This design was run with modified .lib files in place of the original ASAP7 PDK's. Gate delays, capacitances and power were changed (see the excerpt below), so these are not the results of the original ASAP7. The PDK's .lef, .gds and wire RC files are unchanged.

### config.mk
export PLATFORM = asap7
export DESIGN_NAME = count_timer_ctrl
export DESIGN_NICKNAME = d
export VERILOG_FILES = /design/src/rtl/count_timer_pkg.sv /design/src/rtl/count_timer_ctrl_load_up_counter.sv /design/src/rtl/count_timer_ctrl.sv
export SDC_FILE = /design/constraint.sdc
export NUM_CORES = 1
export LEC_CHECK = 0
export ABC_CLOCK_PERIOD_IN_PS = 970
export CORE_UTILIZATION = 50
export CORNER = WC
export DETAILED_ROUTE_END_ITERATION = 6
export DONT_BUFFER_PORTS = 1
export PLACE_DENSITY = 0.79
export SYNTH_ARGS = -nofsm -noshare
export SYNTH_HDL_FRONTEND = slang
export SYNTH_SLANG_ARGS = --single-unit
export WC_NLDM_LIB_FILES = /design/modified/asap7sc7p5t_AO_RVT_SS_nldm_211120.lib /design/modified/asap7sc7p5t_INVBUF_RVT_SS_nldm_220122.lib /design/modified/asap7sc7p5t_OA_RVT_SS_nldm_211120.lib /design/modified/asap7sc7p5t_SIMPLE_RVT_SS_nldm_211120.lib /design/modified/asap7sc7p5t_SEQ_RVT_SS_nldm_220123.lib
### constraint.sdc
# times in ps, capacitances in fF
create_clock -name clk -period 970 [get_ports clk]
set_input_delay 242.5 -clock clk [delete_from_list [all_inputs] [get_ports clk]]
set_output_delay 242.5 -clock clk [all_outputs]
set_load 2 [all_outputs]
### src/rtl/count_timer_pkg.sv
// Shared definitions for the count_timer_ctrl block.
//   state_t   : controller state encoding (IDLE / RUN / PAUSED)
//   WIDTH_DEF : default counter / load-value width in bits
package count_timer_pkg;

    localparam int WIDTH_DEF = 4;

    typedef enum logic [1:0] {
        ST_IDLE   = 2'd0,
        ST_RUN    = 2'd1,
        ST_PAUSED = 2'd2
    } state_t;

endpackage : count_timer_pkg

### src/rtl/count_timer_ctrl_load_up_counter.sv
// load_up_counter: loadable WIDTH-bit up-counter.
//   clk   in  : clock, rising edge
//   rst_n in  : synchronous active-low reset, clears q to 0
//   load  in  : load din into the counter (wins over en)
//   en    in  : increment by one this cycle
//   din   in  : load value
//   q     out : current counter value
module load_up_counter #(
    parameter int WIDTH = 4
) (
    input  logic             clk,
    input  logic             rst_n,
    input  logic             load,
    input  logic             en,
    input  logic [WIDTH-1:0] din,
    output logic [WIDTH-1:0] q
);

    logic [WIDTH-1:0] q_d;
    logic [WIDTH-1:0] q_q;

    always_comb begin
        q_d = q_q;
        if (load) begin
            q_d = din;
        end else if (en) begin
            q_d = q_q + 1'b1;
        end
    end

    always_ff @(posedge clk) begin
        if (!rst_n) begin
            q_q <= '0;
        end else begin
            q_q <= q_d;
        end
    end

    assign q = q_q;

endmodule : load_up_counter

### src/rtl/count_timer_ctrl.sv
// count_timer_ctrl: programmable interval timer built around load_up_counter.
// Loads a start value, counts qualified ticks up to all-ones, pulses expire,
// then either stops (one-shot) or reloads the captured period (periodic).
//   clk         in  : clock, rising edge
//   rst_n       in  : synchronous active-low reset
//   start       in  : 1-cycle request, capture load_val/mode_reload and (re)start
//   stop        in  : 1-cycle request, abort to IDLE (beats start)
//   pause       in  : level, freezes counting while high
//   mode_reload in  : 0 = one-shot, 1 = periodic, sampled with start
//   load_val    in  : start value, period = MAX - load_val + 1 ticks
//   tick_en     in  : count qualifier
//   busy        out : high in RUN or PAUSED
//   expire      out : registered 1-cycle pulse after a terminal tick
//   count       out : current counter value
module count_timer_ctrl
    import count_timer_pkg::*;
#(
    parameter int WIDTH = WIDTH_DEF
) (
    input  logic             clk,
    input  logic             rst_n,
    input  logic             start,
    input  logic             stop,
    input  logic             pause,
    input  logic             mode_reload,
    input  logic [WIDTH-1:0] load_val,
    input  logic             tick_en,
    output logic             busy,
    output logic             expire,
    output logic [WIDTH-1:0] count
);

    localparam logic [WIDTH-1:0] MAX = '1;

    state_t           state_d, state_q;
    logic             expire_d, expire_q;
    logic [WIDTH-1:0] period_d, period_q;
    logic             mode_d, mode_q;

    logic             cnt_load;
    logic             cnt_en;
    logic [WIDTH-1:0] cnt_din;
    logic [WIDTH-1:0] count_q;

    load_up_counter #(
        .WIDTH (WIDTH)
    ) u_counter (
        .clk   (clk),
        .rst_n (rst_n),
        .load  (cnt_load),
        .en    (cnt_en),
        .din   (cnt_din),
        .q     (count_q)
    );

    // Event priority: stop > start > pause > terminal tick > normal tick.
    // A terminal tick replaces the MAX->0 wrap: either reload the period or
    // hold at MAX and drop to IDLE.
    always_comb begin
        state_d  = state_q;
        expire_d = 1'b0;
        period_d = period_q;
        mode_d   = mode_q;
        cnt_load = 1'b0;
        cnt_en   = 1'b0;
        cnt_din  = period_q;

        if (stop) begin
            state_d = ST_IDLE;
        end else if (start) begin
            period_d = load_val;
            mode_d   = mode_reload;
            cnt_load = 1'b1;
            cnt_din  = load_val;
            state_d  = ST_RUN;
        end else begin
            case (state_q)
                ST_IDLE: begin
                end
                ST_RUN: begin
                    if (pause) begin
                        state_d = ST_PAUSED;
                    end else if (tick_en) begin
                        if (count_q == MAX) begin
                            expire_d = 1'b1;
                            if (mode_q) begin
                                cnt_load = 1'b1;
                            end else begin
                                state_d = ST_IDLE;
                            end
                        end else begin
                            cnt_en = 1'b1;
                        end
                    end
                end
                // Leaving PAUSED does not count; the next tick_en does.
                ST_PAUSED: begin
                    if (!pause) begin
                        state_d = ST_RUN;
                    end
                end
                default: begin
                    state_d = ST_IDLE;
                end
            endcase
        end
    end

    always_ff @(posedge clk) begin
        if (!rst_n) begin
            state_q  <= ST_IDLE;
            expire_q <= 1'b0;
            period_q <= '0;
            mode_q   <= 1'b0;
        end else begin
            state_q  <= state_d;
            expire_q <= expire_d;
            period_q <= period_d;
            mode_q   <= mode_d;
        end
    end

    assign busy   = (state_q == ST_RUN) || (state_q == ST_PAUSED);
    assign expire = expire_q;
    assign count  = count_q;

endmodule : count_timer_ctrl

### asap7_excerpts/config.mk
# Some lines of asap7/config.mk
# The design's config.mk overrides what is set with ?=.
export DONT_USE_CELLS          = *x1p*_ASAP7* *xp*_ASAP7*
export DONT_USE_CELLS          += SDF* ICG*
export MIN_ROUTING_LAYER       ?= M2
export MIN_CLK_ROUTING_LAYER   ?= M4
export MAX_ROUTING_LAYER       ?= M7
### asap7_excerpts/tech.lef
# Some lines of asap7/lef/asap7_tech_1x_201209.lef
LAYER M2
  TYPE ROUTING ;
  DIRECTION HORIZONTAL ;
  WIDTH 0.018 ;
  PITCH 0.045 0.036 ;
END M2
LAYER M3
  TYPE ROUTING ;
  DIRECTION VERTICAL ;
  PITCH 0.036 ;
  WIDTH 0.018 ;
END M3
LAYER M4
  TYPE ROUTING ;
  DIRECTION HORIZONTAL ;
  PITCH 0.048 ;
  WIDTH 0.024 ;
END M4
LAYER M5
  TYPE ROUTING ;
  DIRECTION VERTICAL ;
  PITCH 0.048 ;
  WIDTH 0.024 ;
END M5
LAYER M6
  TYPE ROUTING ;
  DIRECTION HORIZONTAL ;
  PITCH 0.064 ;
  WIDTH 0.032 ;
END M6
LAYER M7
  TYPE ROUTING ;
  DIRECTION VERTICAL ;
  PITCH 0.064 ;
  WIDTH 0.032 ;
  TYPE ROUTING ;
  DIRECTION VERTICAL ;
END M7
# Some lines of asap7/lef/asap7sc7p5t_28_R_1x_220121a.lef
SITE asap7sc7p5t
  CLASS CORE ;
  SIZE 0.054 BY 0.270 ;
END asap7sc7p5t
### asap7_excerpts/setRC.tcl
# Some lines of asap7/setRC.tcl
# Resistance in kohm and capacitance in fF, per um of wire. Final timing uses extracted values instead.
set_layer_rc -layer M2 -resistance 4.62311E-02 -capacitance 1.84542E-01
set_layer_rc -layer M3 -resistance 3.63251E-02 -capacitance 1.53955E-01
set_layer_rc -layer M4 -resistance 2.03083E-02 -capacitance 1.89434E-01
set_layer_rc -layer M5 -resistance 1.93005E-02 -capacitance 1.71593E-01
set_layer_rc -layer M6 -resistance 1.18619E-02 -capacitance 1.76146E-01
set_layer_rc -layer M7 -resistance 1.25311E-02 -capacitance 1.47030E-01
set_wire_rc -signal -resistance 3.23151E-02 -capacitance 1.73323E-01
set_wire_rc -clock -resistance 5.13971E-02 -capacitance 1.44549E-01
### asap7_excerpts/modified/cells.lib
/* modified .lib: these are not the original PDK's values */
/* An excerpt, not the whole library; the values are the modified ones that the flow read. It holds,
   for a selection of cell families, the type with the most instances after synthesis (run 1). Some
   cells of the worst setup path after layout (run 1) are included. Some of that path's arcs have
   their delay table, with only the index points near the path's slews and loads. Of an arc's
   conditions, only those that set its delay on the path are kept. Further tables are examples, with
   their first few index points only. All files have the units and conditions of the first.
   Everything else is left out. */
/* /design/modified/asap7sc7p5t_AO_RVT_SS_nldm_211120.lib (modified) */
library (asap7sc7p5t_AO_RVT_SS_nldm_211120) {
  delay_model : table_lookup;
  capacitive_load_unit (1,ff);
  leakage_power_unit : "1pW";
  time_unit : "1ps";
  voltage_unit : "1V";
  nom_voltage : 0.63;
  lu_table_template (delay_template_7x7_x1) {
    variable_1 : input_net_transition;
    variable_2 : total_output_net_capacitance;
  }
  cell (AO21x1_ASAP7_75t_R) {
    area : 0.08748;
    leakage_power () {
      value : 1946.6;
    }
    pin (Y) {
      direction : output;
      function : "(A1 * A2) + (B)";
      max_capacitance : 46.08;
      timing () {
        related_pin : "A1";
        timing_sense : positive_unate;
        timing_type : combinational;
        cell_rise (delay_template_7x7_x1) {
          index_1 ("5, 10");
          index_2 ("0.72, 1.44");
          values ( \
            "20.3602, 24.6927", \
            "21.4021, 25.7372" \
          );
        }
      }
    }
    pin (A1) {
      direction : input;
      capacitance : 0.478491;
    }
    pin (A2) {
      direction : input;
      capacitance : 0.491274;
    }
    pin (B) {
      direction : input;
      capacitance : 0.492101;
    }
  }
}
/* /design/modified/asap7sc7p5t_INVBUF_RVT_SS_nldm_220122.lib (modified) */
library (asap7sc7p5t_INVBUF_RVT_SS_nldm_211120) {
  lu_table_template (delay_template_7x7_x1) {
    variable_1 : input_net_transition;
    variable_2 : total_output_net_capacitance;
  }
  power_lut_template (power_template_7x7_x1) {
    variable_1 : input_transition_time;
    variable_2 : total_output_net_capacitance;
  }
  cell (BUFx2_ASAP7_75t_R) {
    area : 0.0729;
    leakage_power () {
      value : 1735.03;
    }
    pin (Y) {
      direction : output;
      function : "A";
      max_capacitance : 92.16;
      timing () {
        related_pin : "A";
        timing_sense : positive_unate;
        timing_type : combinational;
        cell_rise (delay_template_7x7_x1) {
          index_1 ("5, 10");
          index_2 ("1.44, 2.88, 5.76");
          values ( \
            "27.58, 33.5664, 44.4829", \
            "29.7237, 35.7369, 46.5411" \
          );
        }
      }
    }
    pin (A) {
      direction : input;
      capacitance : 0.481175;
    }
  }
  cell (INVx1_ASAP7_75t_R) {
    area : 0.04374;
    leakage_power () {
      value : 1287.03;
    }
    pin (Y) {
      direction : output;
      function : "!A";
      max_capacitance : 46.08;
      timing () {
        related_pin : "A";
        timing_sense : negative_unate;
        timing_type : combinational;
        cell_rise (delay_template_7x7_x1) {
          index_1 ("5, 10");
          index_2 ("0.72, 1.44");
          values ( \
            "13.2149, 19.449", \
            "15.5683, 21.8454" \
          );
        }
      }
      internal_power () {
        related_pin : "A";
        rise_power (power_template_7x7_x1) {
          index_1 ("5, 10");
          index_2 ("0.72, 1.44");
          values ( \
            "0.0997135, 0.101253", \
            "0.0968631, 0.0990572" \
          );
        }
      }
    }
    pin (A) {
      direction : input;
      capacitance : 0.491951;
    }
  }
}
/* /design/modified/asap7sc7p5t_OA_RVT_SS_nldm_211120.lib (modified) */
library (asap7sc7p5t_OA_RVT_SS_nldm_211120) {
  lu_table_template (delay_template_7x7_x1) {
    variable_1 : input_net_transition;
    variable_2 : total_output_net_capacitance;
  }
  power_lut_template (power_template_7x7_x1) {
    variable_1 : input_transition_time;
    variable_2 : total_output_net_capacitance;
  }
  cell (OA211x2_ASAP7_75t_R) {
    area : 0.11664;
    leakage_power () {
      value : 2761.01;
    }
    pin (Y) {
      direction : output;
      function : "(A1 * B * C) + (A2 * B * C)";
      max_capacitance : 92.16;
      timing () {
        related_pin : "A1";
        timing_sense : positive_unate;
        timing_type : combinational;
        cell_rise (delay_template_7x7_x1) {
          index_1 ("5, 10, 20");
          index_2 ("1.44, 2.88");
          values ( \
            "27.6187, 32.3816", \
            "28.6316, 33.3828", \
            "30.7934, 35.5584" \
          );
        }
      }
      internal_power () {
        related_pin : "C";
        when : "(!A1 * A2 * B)";
        rise_power (power_template_7x7_x1) {
          index_1 ("5, 10");
          index_2 ("1.44, 2.88, 5.76");
          values ( \
            "0.139878, 0.143544, 0.148755", \
            "0.13922, 0.142897, 0.148157" \
          );
        }
      }
    }
    pin (A1) {
      direction : input;
      capacitance : 0.425367;
    }
    pin (A2) {
      direction : input;
      capacitance : 0.452519;
    }
    pin (B) {
      direction : input;
      capacitance : 0.343045;
    }
    pin (C) {
      direction : input;
      capacitance : 0.352647;
    }
  }
}
/* /design/modified/asap7sc7p5t_SIMPLE_RVT_SS_nldm_211120.lib (modified) */
library (asap7sc7p5t_SIMPLE_RVT_SS_nldm_211120) {
  lu_table_template (delay_template_7x7_x1) {
    variable_1 : input_net_transition;
    variable_2 : total_output_net_capacitance;
  }
  cell (AND2x2_ASAP7_75t_R) {
    area : 0.08748;
    leakage_power () {
      value : 2800.49;
    }
    pin (Y) {
      direction : output;
      function : "(A * B)";
      max_capacitance : 92.16;
      timing () {
        related_pin : "A";
        timing_sense : positive_unate;
        timing_type : combinational;
        cell_rise (delay_template_7x7_x1) {
          index_1 ("5, 10");
          index_2 ("1.44, 2.88");
          values ( \
            "24.0819, 28.9105", \
            "25.2954, 30.1217" \
          );
        }
      }
    }
    pin (A) {
      direction : input;
      capacitance : 0.290872;
    }
    pin (B) {
      direction : input;
      capacitance : 0.318752;
    }
  }
  cell (NAND2x1_ASAP7_75t_R) {
    area : 0.08748;
    leakage_power () {
      value : 1866.42;
    }
    pin (Y) {
      direction : output;
      function : "(!A) + (!B)";
      max_capacitance : 46.08;
      timing () {
        related_pin : "A";
        timing_sense : negative_unate;
        timing_type : combinational;
        cell_rise (delay_template_7x7_x1) {
          index_1 ("5, 10");
          index_2 ("0.72, 1.44, 2.88");
          values ( \
            "12.6808, 16.7017, 24.5741", \
            "14.0737, 18.1291, 26.0342" \
          );
        }
      }
    }
    pin (A) {
      direction : input;
      capacitance : 0.702923;
    }
    pin (B) {
      direction : input;
      capacitance : 0.702577;
    }
  }
  cell (NOR2x1_ASAP7_75t_R) {
    area : 0.08748;
    leakage_power () {
      value : 1717.71;
    }
    pin (Y) {
      direction : output;
      function : "(!A * !B)";
      max_capacitance : 46.08;
      timing () {
        related_pin : "A";
        timing_sense : negative_unate;
        timing_type : combinational;
        cell_rise (delay_template_7x7_x1) {
          index_1 ("5, 10");
          index_2 ("0.72, 1.44, 2.88");
          values ( \
            "13.5264, 18.037, 26.9597", \
            "15.1095, 19.6536, 28.613" \
          );
        }
      }
    }
    pin (A) {
      direction : input;
      capacitance : 0.620535;
    }
    pin (B) {
      direction : input;
      capacitance : 0.630732;
    }
  }
  cell (OR4x1_ASAP7_75t_R) {
    area : 0.10206;
    leakage_power () {
      value : 1694.04;
    }
    pin (Y) {
      direction : output;
      function : "(A) + (B) + (C) + (D)";
      max_capacitance : 46.08;
      timing () {
        related_pin : "A";
        timing_sense : positive_unate;
        timing_type : combinational;
        cell_rise (delay_template_7x7_x1) {
          index_1 ("5, 10");
          index_2 ("0.72, 1.44");
          values ( \
            "23.7798, 29.7995", \
            "26.0915, 32.1122" \
          );
        }
      }
    }
    pin (A) {
      direction : input;
      capacitance : 0.553988;
    }
    pin (B) {
      direction : input;
      capacitance : 0.50988;
    }
    pin (C) {
      direction : input;
      capacitance : 0.505853;
    }
    pin (D) {
      direction : input;
      capacitance : 0.524946;
    }
  }
  cell (XOR2x2_ASAP7_75t_R) {
    area : 0.16038;
    leakage_power () {
      value : 3982.75;
    }
    pin (Y) {
      direction : output;
      function : "(A * !B) + (!A * B)";
      max_capacitance : 92.16;
      timing () {
        related_pin : "B";
        timing_sense : negative_unate;
        timing_type : combinational;
        when : "A";
        cell_rise (delay_template_7x7_x1) {
          index_1 ("20, 40, 80");
          index_2 ("2.88, 5.76");
          values ( \
            "75.8717, 89.0554", \
            "84.3519, 97.5575", \
            "97.0107, 110.239" \
          );
        }
      }
    }
    pin (A) {
      direction : input;
      capacitance : 0.643914;
    }
    pin (B) {
      direction : input;
      capacitance : 0.684879;
    }
  }
}
/* /design/modified/asap7sc7p5t_SEQ_RVT_SS_nldm_220123.lib (modified) */
library (asap7sc7p5t_SEQ_RVT_SS_nldm_220123) {
  lu_table_template (delay_template_7x7) {
    variable_1 : input_net_transition;
    variable_2 : total_output_net_capacitance;
  }
  power_lut_template (passive_power_template_7x1) {
    variable_1 : input_transition_time;
  }
  cell (DFFHQNx1_ASAP7_75t_R) {
    area : 0.2916;
    leakage_power () {
      value : 4785.32;
    }
    pin (QN) {
      direction : output;
      function : "IQN";
      max_capacitance : 46.08;
      timing () {
        related_pin : "CLK";
        timing_sense : non_unate;
        timing_type : rising_edge;
        cell_fall (delay_template_7x7) {
          index_1 ("20, 40");
          index_2 ("1.44, 2.88, 5.76");
          values ( \
            "87.6396, 101.506, 121.702", \
            "94.8769, 108.746, 128.946" \
          );
        }
      }
    }
    pin (CLK) {
      direction : input;
      capacitance : 0.366243;
      internal_power () {
        when : "(!D * !QN)";
        fall_power (passive_power_template_7x1) {
          index_1 ("5, 10, 20");
          values ( \
            "0.347503, 0.345883, 0.342729" \
          );
        }
      }
    }
    pin (D) {
      direction : input;
      capacitance : 0.430275;
    }
    ff (IQN,IQNN) {
      clocked_on : "CLK";
      next_state : "!D";
    }
  }
}
(results with the modified .lib)
======== After elaboration in Yosys (flattened, before gate mapping) ========
Index checks and enable logic that the tools add are counted.
word-level totals
  bits in registers ....................... 12
  bits in latches ......................... 0
  bits in writable memories ............... 0
  bits in read-only memories .............. 0
  bits of input ports ..................... 11
  output and inout port bits .............. 6
  memories kept ........................... 0
operators by class
  add/sub/neg operators ................... 1
  multipliers ............................. 0
  divide/modulo/power cells ............... 0
  magnitude comparators ................... 0
  eq/ne operators ......................... 12
  shift operators ......................... 0
  muxes and demuxes ....................... 25
  bitwise operators ....................... 5
  reductions and logical operators ........ 9
operators by type and width
  operator                                              count
  two-way mux 4 bit                                     4
  two-way mux 1 bit                                     15
  inequality test 3 bit (second input constant)         4
  inequality test 4 bit (second input constant)         3
  two-way mux 2 bit                                     5
  AND reduction 5 bit                                   2
  one-hot mux 2 bit (3 select lines)                    1
  OR reduction 6 bit                                    1
  NOT 1 bit                                             5
  adder 4 x 1 -> 4 bit (second input constant)          1
  equality test 4 bit (second input constant)           1
  inequality test 2 bit (second input constant)         2
  OR reduction 3 bit                                    1
  equality test 2 x 1 -> 1 bit (second input constant)  1
  equality test 2 bit (second input constant)           1
  zero test 2 bit                                       1
  AND reduction 2 bit                                   1
  nonzero test 2 bit                                    1
  OR reduction 2 bit                                    1
  logical OR 1 bit                                      1

======== Logic depth before layout (Yosys ltp) ========
Gate-level depths: netlist (run 1).
  depth in word-level cells ............... 9
  gate-level depth with buffers ........... 7

======== Modules after synthesis ========
Synthesis (run 1) repeated with hierarchy kept, for this count alone.
second synthesis, totals
  cells, all modules ...................... 82
  area total of the unflattened synthesis .. 10.148 um^2
by module, submodules not included
  module            instances  cells each  area each (um^2)  seq. area each (um^2)
  count_timer_ctrl  1          54          6.823             2.333
  load_up_counter   1          28          3.324             1.166

======== Worst setup path after synthesis (run 1) ========
OpenSTA, ideal clock, no wires.
  path kind ............................... input to register
  start ................................... in tick_en
  end ..................................... reg u_counter.q_q[1] (netlist: u_counter.q[1])
  setup time .............................. 8.6 ps
  arrival time ............................ 525.4 ps
  slack ................................... 435.9 ps
  stages on the path ...................... 6
  buffers on the path ..................... 1
  cell sequence ........................... INVx1 > OR5x1 > OR4x1 > AND2x2 > OA211x2 > BUFx6f
on the way
  cells in the longest elaborated chain, start to end .. 6
RTL lines
  what                                                     RTL line                                source
  from (decl)                                              count_timer_ctrl.sv:27                  input logic tick_en,
  two-way mux 1 bit                                        count_timer_ctrl.sv:83                  end else if (tick_en) begin
  two-way mux 1 bit                                        count_timer_ctrl.sv:81                  if (pause) begin
  two-way mux 1 bit                                        count_timer_ctrl.sv:77                  case (state_q)
  two-way mux 1 bit                                        count_timer_ctrl.sv:70                  end else if (start) begin
  two-way mux 1 bit                                        count_timer_ctrl.sv:68                  if (stop) begin
  two-way mux 4 bit or nonzero test 2 bit (tied branches)  --
  to (signal assigned)                                     count_timer_ctrl_load_up_counter.sv:35  q_q <= q_d;
  to (decl)                                                count_timer_ctrl_load_up_counter.sv:20  logic [WIDTH-1:0] q_q;
Parallel ways exist; a longest one is shown, timed or not.
A chain may end at the register's enable or synchronous reset.

======== Worst setup path in the final report (run 1) ========
  start ................................... reg state_q[0]
  end ..................................... out busy
on the way
  cells in the longest elaborated chain, start to end .. 2
RTL lines
  what                                                                 RTL line                 source
  from (decl)                                                          count_timer_ctrl.sv:35   state_t state_d, state_q;
  from (signal assigned)                                               count_timer_ctrl.sv:116  state_q <= state_d;
  equality test 2 x 1 -> 1 bit or equality test 2 bit (tied branches)  count_timer_ctrl.sv:123  assign busy = (state_q == ST_RUN) || (state_q == ST_PAUSED);
  logical OR 1 bit *                                                   count_timer_ctrl.sv:123
  to (decl)                                                            count_timer_ctrl.sv:28   output logic busy,
Mark *: on every way between the ends. The rest lies on a longest branch, timed or not.

======== The excerpt's cells in the synthesized netlist (run 1) ========
instances and area
  library cell                   count  total area (um^2)
  INVx1                          16     0.700
  DFFHQNx1                       12     3.499
  OA211x2                        9      1.050
  BUFx2                          7      0.510
  AO21x1                         5      0.437
  OR4x1                          4      0.408
  AND2x2                         4      0.350
  NAND2x1                        3      0.262
  NOR2x1                         2      0.175
  XOR2x2                         1      0.160
  types not in the excerpt (11)  23     2.377
  total                          86     9.929

======== Slew, load and delay along the final worst setup path (run 1) ========
With extracted wires. A load is pins plus wire; the timer also models wire resistance, so a delay can differ from the table's value at that load.
launch
  path kind ............................... register to output
  clock arrival at the launching flip-flop .. 67.6 ps
arc by arc
  library cell  pins       edges         wire delay to the input (ps)  input slew (ps)  load (fF)  cell delay (ps)
  DFFHQNx1      CLK to QN  rise to fall  0.0                           36.4             3.40       111.0
  XOR2x2        B to Y     fall to rise  0.3                           64.5             3.10       93.0
end of the path
  arrival time ............................ 272.1 ps
  required time ........................... 727.5 ps
  slack ................................... 455.4 ps

(results with the modified .lib)
==> qor.yml, run 1 <==
outcome: "completed"
dieArea_um2: 41.68
maxCapViolations: 0
clock_path_buffers: 2
h-tree-depth: 1
hold_ws_ps: 104.6
cts_sinks: 12
grt_overflow: 0
worst-path-buf-inv: 0
synth_seq_cells: 12
drive_gt1_share_pct: 31.71
fillers: 108
synth_top_area_share_pct: 35.24
synth_ff_type: "DFFHQNx1"
rows: 16
max_freq_mhz: 1943
synthCells: 86
vdd_ir_drop_max_uv: 591.9
yosysTopAreaCell: "DFFHQNx1"
area_delta_synth_final_pct: 6.755
syn_avg_cell_area_um2: 0.1155
place_congestion: 0.5272
root_buffer: "BUFx2"
pre_cts_ws_ps: 452.3
cts_setup_buffers: 0
synth_warnings: 1
cts_inserted_buffers: 3
skew_ps: 4.671
final_max_slew_viol_count: 0
nets: 94
clk_latency_ps: 68
wirelength_um: 180
cp_max_fo: 5
hold_buffers: 0
start_util_pct: 51.91
portBuffers: 0
synthArstFlopShare_pct: 0
start_kind: "register"
cts_resized: 0
power_mw: 0.01981
vias: 713
hold_class: "register to register"
routedWlPerCell_um: 1.579
antenna_left: 0
synth_area_leaders: "DFFHQNx1, OA211x2, INVx1"
cp_slowest_stage_delay_ps: 111
grt_first_pass_wirelength_um: 300
hpwlAfterDp_um: 139.7
synth_seq_area_share_pct: 35.24
worst_pin_slew_ps: 84.55
grt.total_usage_pct: 5.571
core_um2: 19.13
grt_pass1_vias: 710
drc: 0
rsz0062_at_grt: "false"
p_per_area_nw_per_um2: 1869
cp_cell_sequence: "XOR2x2"
antenna_cells: 0
synth_nets: 97
required_ps: 728
first_iter_violations: 12
crit_type: "register to output pin"
tns_ps: 0
grt_max_degree: 13
clk_pin_slew_ps: 36
maxSlewHeadroom_pct: 73.58
vias_per_cell: 6.254
critical_path.top_delay_family: "flip-flops"
fin_crit_sh_pct: 53.06
die_w_um: 6.456
final.setup.worst_slack_ps: 455.4
power_leakage_nw: 161.1
synth_area_um2: 9.929
cts_tree: "built"
setup_viol: 0
ys_types: 21
firstDrtPassIters: 2
min_period_ps: 514.6
io_pins: 17
critPathSlowestCell: "DFFHQNx1"
die_h_um: 6.456
cp-end-kind: "output pin"
cp.arrival_ps: 272
finalHoldViolCount: 0
[placed cells by master (no fill, tap or decap)]
cell type and n:
DFFHQNx1 12, NAND2x1 3, OA211x2 9, OR4x1 4
AOI21x1 2, OA21x2 5, XOR2x2 1, AND2x2 4
OR2x2 2, OR5x1 2, AO21x1 5, NOR2x1 2
INVx1 16, OR3x1 2, OAI21x1 2, AND5x1 2
AO32x1 1, AND3x1 3, BUFx2 3, BUFx8 1
INVx2 1
[stage by stage]
step	instances	cell area, um^2	util [%]
after CTS	114	10.60	55.41
after global placement	110	10.21	53.35
final	114	10.60	55.41
after global routing	114	10.60	55.41
after detailed placement	110	10.21	53.35
after floorplan	86	9.929	-
[cell families (layout without fill, tap and decap cells)]
| family | Yosys count | count (layout) | share of synthesized area, % |
|---|---|---|---|
| XOR/XNOR | 1 | 1 | 1.615 |
| AND/OR/NAND/NOR | 24 | 24 | 22.91 |
| flip-flops | 12 | 12 | 35.24 |
| buffers and inverters | 25 | 21 | 14.24 |
| AO/OA/AOI/OAI | 24 | 24 | 25.99 |
[sequential cells by signal, indices dropped and copies added, names as in the netlist]
signal and cells:
mode_q 1, u_counter.q 4, expire 1, state_q 2, period_q 4
[Yosys cell counts, drive strengths merged, types with 3 or more instances]
cell type	number
DFFHQN	12
AO21	5
OR4	4
AND3	3
OA211	9
OA21	5
AND2	4
NAND2	3
BUF	8
INV	17
[final cells by class]
type	count	area (um^2)	share of cell area (%)
multi-input combinational	49	5.016	47.32
sequential	12	3.499	33.01
tap	32	0.9331	8.803
inverter	17	0.7582	7.153
clock buffer	4	0.3937	3.714
[final timing paths]
| path | startpoint | depth (start not counted) | slack (ps) | end |
|---|---|---|---|---|
| hold / removal | period_q[1]$_SDFF_PN0_ | 2 | 105 | period_q[1]$_SDFF_PN0_ |
| hold reg to reg | period_q[1]$_SDFF_PN0_ | 2 | 105 | period_q[1]$_SDFF_PN0_ |
| setup reg to reg | u_counter.q[0]$_SDFFE_PN0P_ | 5 | 586 | u_counter.q[1]$_SDFFE_PN0P_ |
| setup / recovery | state_q[0]$_SDFFE_PP0P_ | 1 | 455 | busy |
[routing by layer]
layer	routed length, um	vias to the layer above	GRT usage (%)
M1	-	284	-
M6	0	0	0
M7	0	-	0
M3	82	47	10.49
M5	10	0	3.074
M2	64	371	10.79
M4	21	11	3.200
[power breakdown]
part / switching, mW / internal [mW]
Sequential: 0.000562 / 0.00943
Combinational: 0.00138 / 0.00155
Clock: 0.00343 / 0.00330
Total: 0.00537 / 0.0143
No activity file was read; power rests on OpenSTA's default activity.
==> run 2, diff against run 1 <==
ABC_CLOCK_PERIOD_IN_PS = 480   (was 970)
clock period = 480 ps   (was 970 ps; I/O delays follow)
(results with the modified .lib)
==> qor.yml, run 2 (same netlist as run 1, synthesis figures left out) <==
vdd_ir_drop_max_uv: 1141  # was 591.9 uV
cp.arrival_ps: 269  # was 272 ps
maxCapViolations: 0  # unchanged
rows: 16  # unchanged
r2r_setup_slack_ps: 103  # was 586 ps
p_per_area_nw_per_um2: 3726  # was 1869 nW/um^2
maxSlewHeadroom_pct: 73.95  # was 73.58%
vias_per_cell: 6.272  # was 6.254
firstDrtPassIters: 2  # unchanged
finalHoldViolCount: 0  # unchanged
first_iter_violations: 26  # was 12
final_common_cell: "INVx1"  # unchanged
cts_tree: "built"  # unchanged
grt_max_degree: 13  # unchanged
cp_max_fo: 5  # unchanged
dr_wl_m4_um: 24  # was 21 um
skew_ps: 5.038  # was 4.671 ps
final_cell_mix: "INVx1, DFFHQNx1, OA211x2"  # unchanged
max_freq_mhz: 2570
grt_pass1_vias: 675  # was 710
r2r_start: "u_counter.q[0]$_SDFFE_PN0P_"  # unchanged
grt.total_usage_pct: 5.221  # was 5.571%
wl_m3_um: 74  # was 82 um
outcome: "completed"  # unchanged
wl_m2_um: 57  # was 64 um
cp-startpoint: "state_q[0]$_SDFFE_PP0P_"  # unchanged
core_um2: 19.13  # unchanged
start_kind: "register"  # unchanged
power_leakage_nw: 161.1  # unchanged
cp_num_cells: 1  # unchanged
dp_cells: 110  # unchanged
crit_type: "register to output pin"  # unchanged
routedWlPerCell_um: 1.474  # was 1.579 um
drive_gt1_share_pct: 31.71  # unchanged
reg2reg_to: "u_counter.q[1]$_SDFFE_PN0P_"  # unchanged
worst_pin_slew_ps: 83.37  # was 84.55 ps
fillers: 93  # was 108
min_period_ps: 389.2
worst-path-buf-inv: 0  # unchanged
hold_ws_ps: 41.51  # was 104.6 ps
portBuffers: 0  # unchanged
cp-endpoint: "busy"  # unchanged
drc: 0  # unchanged
antenna_cells: 0  # unchanged
clk_latency_ps: 66  # was 68 ps
required_ps: 360  # was 728 ps
hpwlAfterDp_um: 136.7  # was 139.7 um
fin_cells: 114  # unchanged
fin_util_pct: 55.41  # unchanged
seqCellArea_um2: 3.499  # unchanged
cp_slowest_stage_delay_ps: 109  # was 111 ps
fin_crit_sh_pct: 81.08
clock_path_buffers: 2  # unchanged
setup_viol: 0  # unchanged
rsz0062_at_grt: "false"  # unchanged
area_delta_synth_final_pct: 6.755  # unchanged
cp-end-kind: "output pin"  # unchanged
vias: 715  # was 713
critical_path.top_delay_family: "flip-flops"  # unchanged
h-tree-depth: 1  # unchanged
wirelength_um: 168  # was 180 um
antenna_left: 0  # unchanged
ff2ff_path_depth: 5  # unchanged
grt_first_pass_wirelength_um: 272  # was 300 um
cts_inserted_buffers: 3  # unchanged
nets: 94  # unchanged
root_buffer: "BUFx2"  # unchanged
die_w_um: 6.456  # unchanged
dieArea_um2: 41.68  # unchanged
start_util_pct: 51.91  # unchanged
place_congestion: 0.5269  # was 0.5272
die_h_um: 6.456  # unchanged
cts_resized: 0  # unchanged
clk_pin_slew_ps: 36  # about the same
whs_path_depth: 1  # was 2
grt_overflow: 0  # unchanged
power_mw: 0.03950  # was 0.01981 mW
cts_sinks: 12  # unchanged
final_max_slew_viol_count: 0  # unchanged
hold_buffers: 0  # unchanged
hold_class: "primary input to register"  # was register to register
multi_input_area_um2: 5.016  # unchanged
io_pins: 17  # unchanged
cp_cell_sequence: "XOR2x2"  # unchanged
cts_setup_buffers: 0  # unchanged
tns_ps: 0  # unchanged
critPathSlowestCell: "DFFHQNx1"  # unchanged
run 2: cell counts in the layout (fill, tap and decap cells not counted):
No cell type changed its count.
run 2: final cells by class:
cell class | instances | area share (%)
inverter | 17 | 7.153
sequential | 12 | 33.01
multi-input combinational | 49 | 47.32
tap | 32 | 8.803
clock buffer | 4 | 3.714
run 2: routing by layer:
metal / part of all wire (%) / global-route usage (%)
M2: 34 / 8.985
M3: 44 / 10.18
M4: 14 / 3.400
M5: 6.0 / 3.279
M6: 0 / 0
M7: 0 / 0
run 2: worst min-delay path by stage:
stage | slack, ps | startpoint | end
after detailed placement | 103 | period_q[1]$_SDFF_PN0_ | period_q[1]$_SDFF_PN0_
after global placement | 103 | period_q[1]$_SDFF_PN0_ | period_q[1]$_SDFF_PN0_
after global routing | 37 | rst_n | u_counter.q[2]$_SDFFE_PN0P_
final | 42 | rst_n | u_counter.q[2]$_SDFFE_PN0P_
after floorplan | 112 | u_counter.q[0]$_SDFFE_PN0P_ | u_counter.q[0]$_SDFFE_PN0P_
after CTS | 41 | rst_n | u_counter.q[2]$_SDFFE_PN0P_
run 2: through the flow:
step,setup WS (ps),instance area (um^2)
finish,90.83,10.60
global route,81.86,10.60
CTS,90.53,10.60
detailed placement,89.31,10.21
global placement,91.83,10.21
floorplan,68.44,9.929
run 2: where the power goes:
| group | switching, mW | internal, mW |
|---|---|---|
| Sequential | 0.00111 | 0.0191 |
| Clock | 0.00657 | 0.00666 |
| Combinational | 0.00279 | 0.00314 |
==> run 3, diff against run 2 <==
ABC_CLOCK_PERIOD_IN_PS = 390   (was 480)
clock period = 390 ps   (was 480 ps; I/O delays follow)
(results with the modified .lib)
==> qor.yml, run 3 (same netlist as run 1, synthesis figures left out) <==
root_buffer: "BUFx2"  # unchanged
grt.total_usage_pct: 5.780  # was 5.221%
final_cell_mix: "INVx1, DFFHQNx1, OA211x2"  # unchanged
cts_resized: 0  # unchanged
grt_first_pass_wirelength_um: 307  # was 272 um
antenna_cells: 0  # unchanged
dieArea_um2: 41.68  # unchanged
firstDrtPassIters: 4  # was 2
grt_max_degree: 13  # unchanged
cp-startpoint: "state_q[0]$_SDFFE_PP0P_"  # unchanged
skew_ps: 3.949  # was 5.038 ps
cp_max_fo: 4  # was 5
reg2reg_to: "u_counter.q[1]$_SDFFE_PN0P_"  # unchanged
first_iter_violations: 4  # was 26
r2r_start: "state_q[1]$_SDFFE_PP0P_"  # was u_counter.q[0]$_SDFFE_PN0P_
maxCapViolations: 0  # unchanged
worst_pin_slew_ps: 74.24  # was 83.37 ps
portBuffers: 0  # unchanged
cts_tree: "built"  # unchanged
maxSlewHeadroom_pct: 76.80  # was 73.95%
cts_setup_buffers: 0  # unchanged
ff2ff_path_depth: 5  # unchanged
clk_pin_slew_ps: 33  # was 36 ps
vias: 688  # was 715
place_congestion: 0.5304  # was 0.5269
p_int_mw: 0.03164  # was 0.02887 mW
area_delta_synth_final_pct: 7.635  # was 6.755%
cp.arrival_ps: 279  # was 269 ps
start_util_pct: 51.91  # unchanged
routedWlPerCell_um: 1.526  # was 1.474 um
antenna_left: 0  # unchanged
nets: 97  # was 94
power_mw: 0.04426  # was 0.03950 mW
grt_pass1_vias: 725  # was 675
crit_type: "register to output pin"  # unchanged
fin_cells: 116  # was 114
die_w_um: 6.456  # unchanged
drc: 0  # unchanged
seqPwrFrac_pct: 55.3  # was 51.2%
tns_ps: 0  # unchanged
p_sw_share_pct: 28.14  # was 26.51%
vdd_ir_drop_max_uv: 1385  # was 1141 uV
h-tree-depth: 1  # unchanged
final.setup.worst_slack_ps: 13.98  # was 90.83 ps
wirelength_um: 177  # was 168 um
r2r_setup_slack_ps: 25  # was 103 ps
final_common_cell: "INVx1"  # unchanged
clk_latency_ps: 65  # was 66 ps
final_max_slew_viol_count: 0  # unchanged
required_ps: 293  # was 360 ps
cts_sinks: 12  # unchanged
start_kind: "register"  # unchanged
cts_inserted_buffers: 3  # unchanged
clkPwrFrac_pct: 26.0  # was 33.5%
min_period_ps: 376.0
switchingPower_mw: 0.01246  # was 0.01047 mW
fillers: 120  # was 93
power_leakage_nw: 162.8  # was 161.1 nW
max_freq_mhz: 2659
core_um2: 19.13  # unchanged
hpwlAfterDp_um: 144.6  # was 136.7 um
hold_class: "primary input to register"  # unchanged
fin_crit_sh_pct: 96.41
setup_viol: 0  # unchanged
rsz0062_at_grt: "false"  # unchanged
p_per_area_nw_per_um2: 4142  # was 3726 nW/um^2
holdPathEnd: "u_counter.q[2]$_SDFFE_PN0P_"  # unchanged
clock_path_buffers: 2  # unchanged
comb_power_share_pct: 18.8  # was 15.3%
grt_overflow: 0  # unchanged
rows: 16  # unchanged
dp_cells: 113  # was 110
pre_cts_ws_ps: 18.95  # was 89.31 ps
drive_gt1_share_pct: 33.33  # was 31.71%
worstHoldStart: "rst_n"  # unchanged
hold_buffers: 0  # unchanged
outcome: "completed"  # unchanged
die_h_um: 6.456  # unchanged
finalHoldViolCount: 0  # unchanged
cp-end-kind: "output pin"  # unchanged
io_pins: 17  # unchanged
vias_per_cell: 5.931  # was 6.272
whs_path_depth: 1  # unchanged
==> run 3: layer usage <==
layer | track usage (%) | vias up | routed length (um)
M7 | 0 | - | 0
M4 | 3.200 | 10 | 20
M1 | - | 289 | -
M3 | 10.95 | 45 | 82
M5 | 3.074 | 0 | 10
M2 | 11.32 | 344 | 63
M6 | 0 | 0 | 0
==> run 3: worst max path at each step <==
| stage | to | slack, ps | depth (start not counted) |
|---|---|---|---|
| final | busy | 14 | 2 |
| after CTS | busy | 12 | 2 |
| after floorplan | u_counter.q[1]$_SDFFE_PN0P_ | 0.9 | 6 |
| after detailed placement | u_counter.q[1]$_SDFFE_PN0P_ | 19 | 5 |
| after global routing | busy | 3 | 2 |
| after global placement | u_counter.q[1]$_SDFFE_PN0P_ | 25 | 5 |
==> run 3: power by group through the flow <==
stage / clock (mW) / combinational (mW) / sequential [mW]
4_1_cts: 0.0116 / 0.00835 / 0.0245
6_report: 0.0115 / 0.00831 / 0.0245
2_1_floorplan: 0 / 0.00798 / 0.0255
3_3_place_gp: 0 / 0.00821 / 0.0253
3_5_place_dp: 0 / 0.00832 / 0.0253
5_1_grt: 0.0128 / 0.00885 / 0.0246
==> run 3: area by class of cell <==
type                       instances  area [um^2]  area share, %
sequential                        12        3.499          32.74
inverter                          17       0.7582          7.094
tap                               32       0.9331          8.731
clock buffer                       3       0.2187          2.046
multi-input combinational         49        5.016          46.93
timing repair buffer               3       0.2624          2.456
==> run 3: critical path: stages (launching register included) <==
cell and delay [ps]:
DFFHQNx1 90, BUFx3 45, XOR2x2 77
==> run 3: through the flow <==
stage	hold slack, ps	cell area, um^2	util (%)
2_1_floorplan	103.2	9.929	-
6_report	21.74	10.69	55.87
5_1_grt	17.89	10.69	55.87
4_1_cts	21.52	10.69	55.87
3_5_place_dp	97.15	10.47	54.73
3_3_place_gp	96.59	10.47	54.73
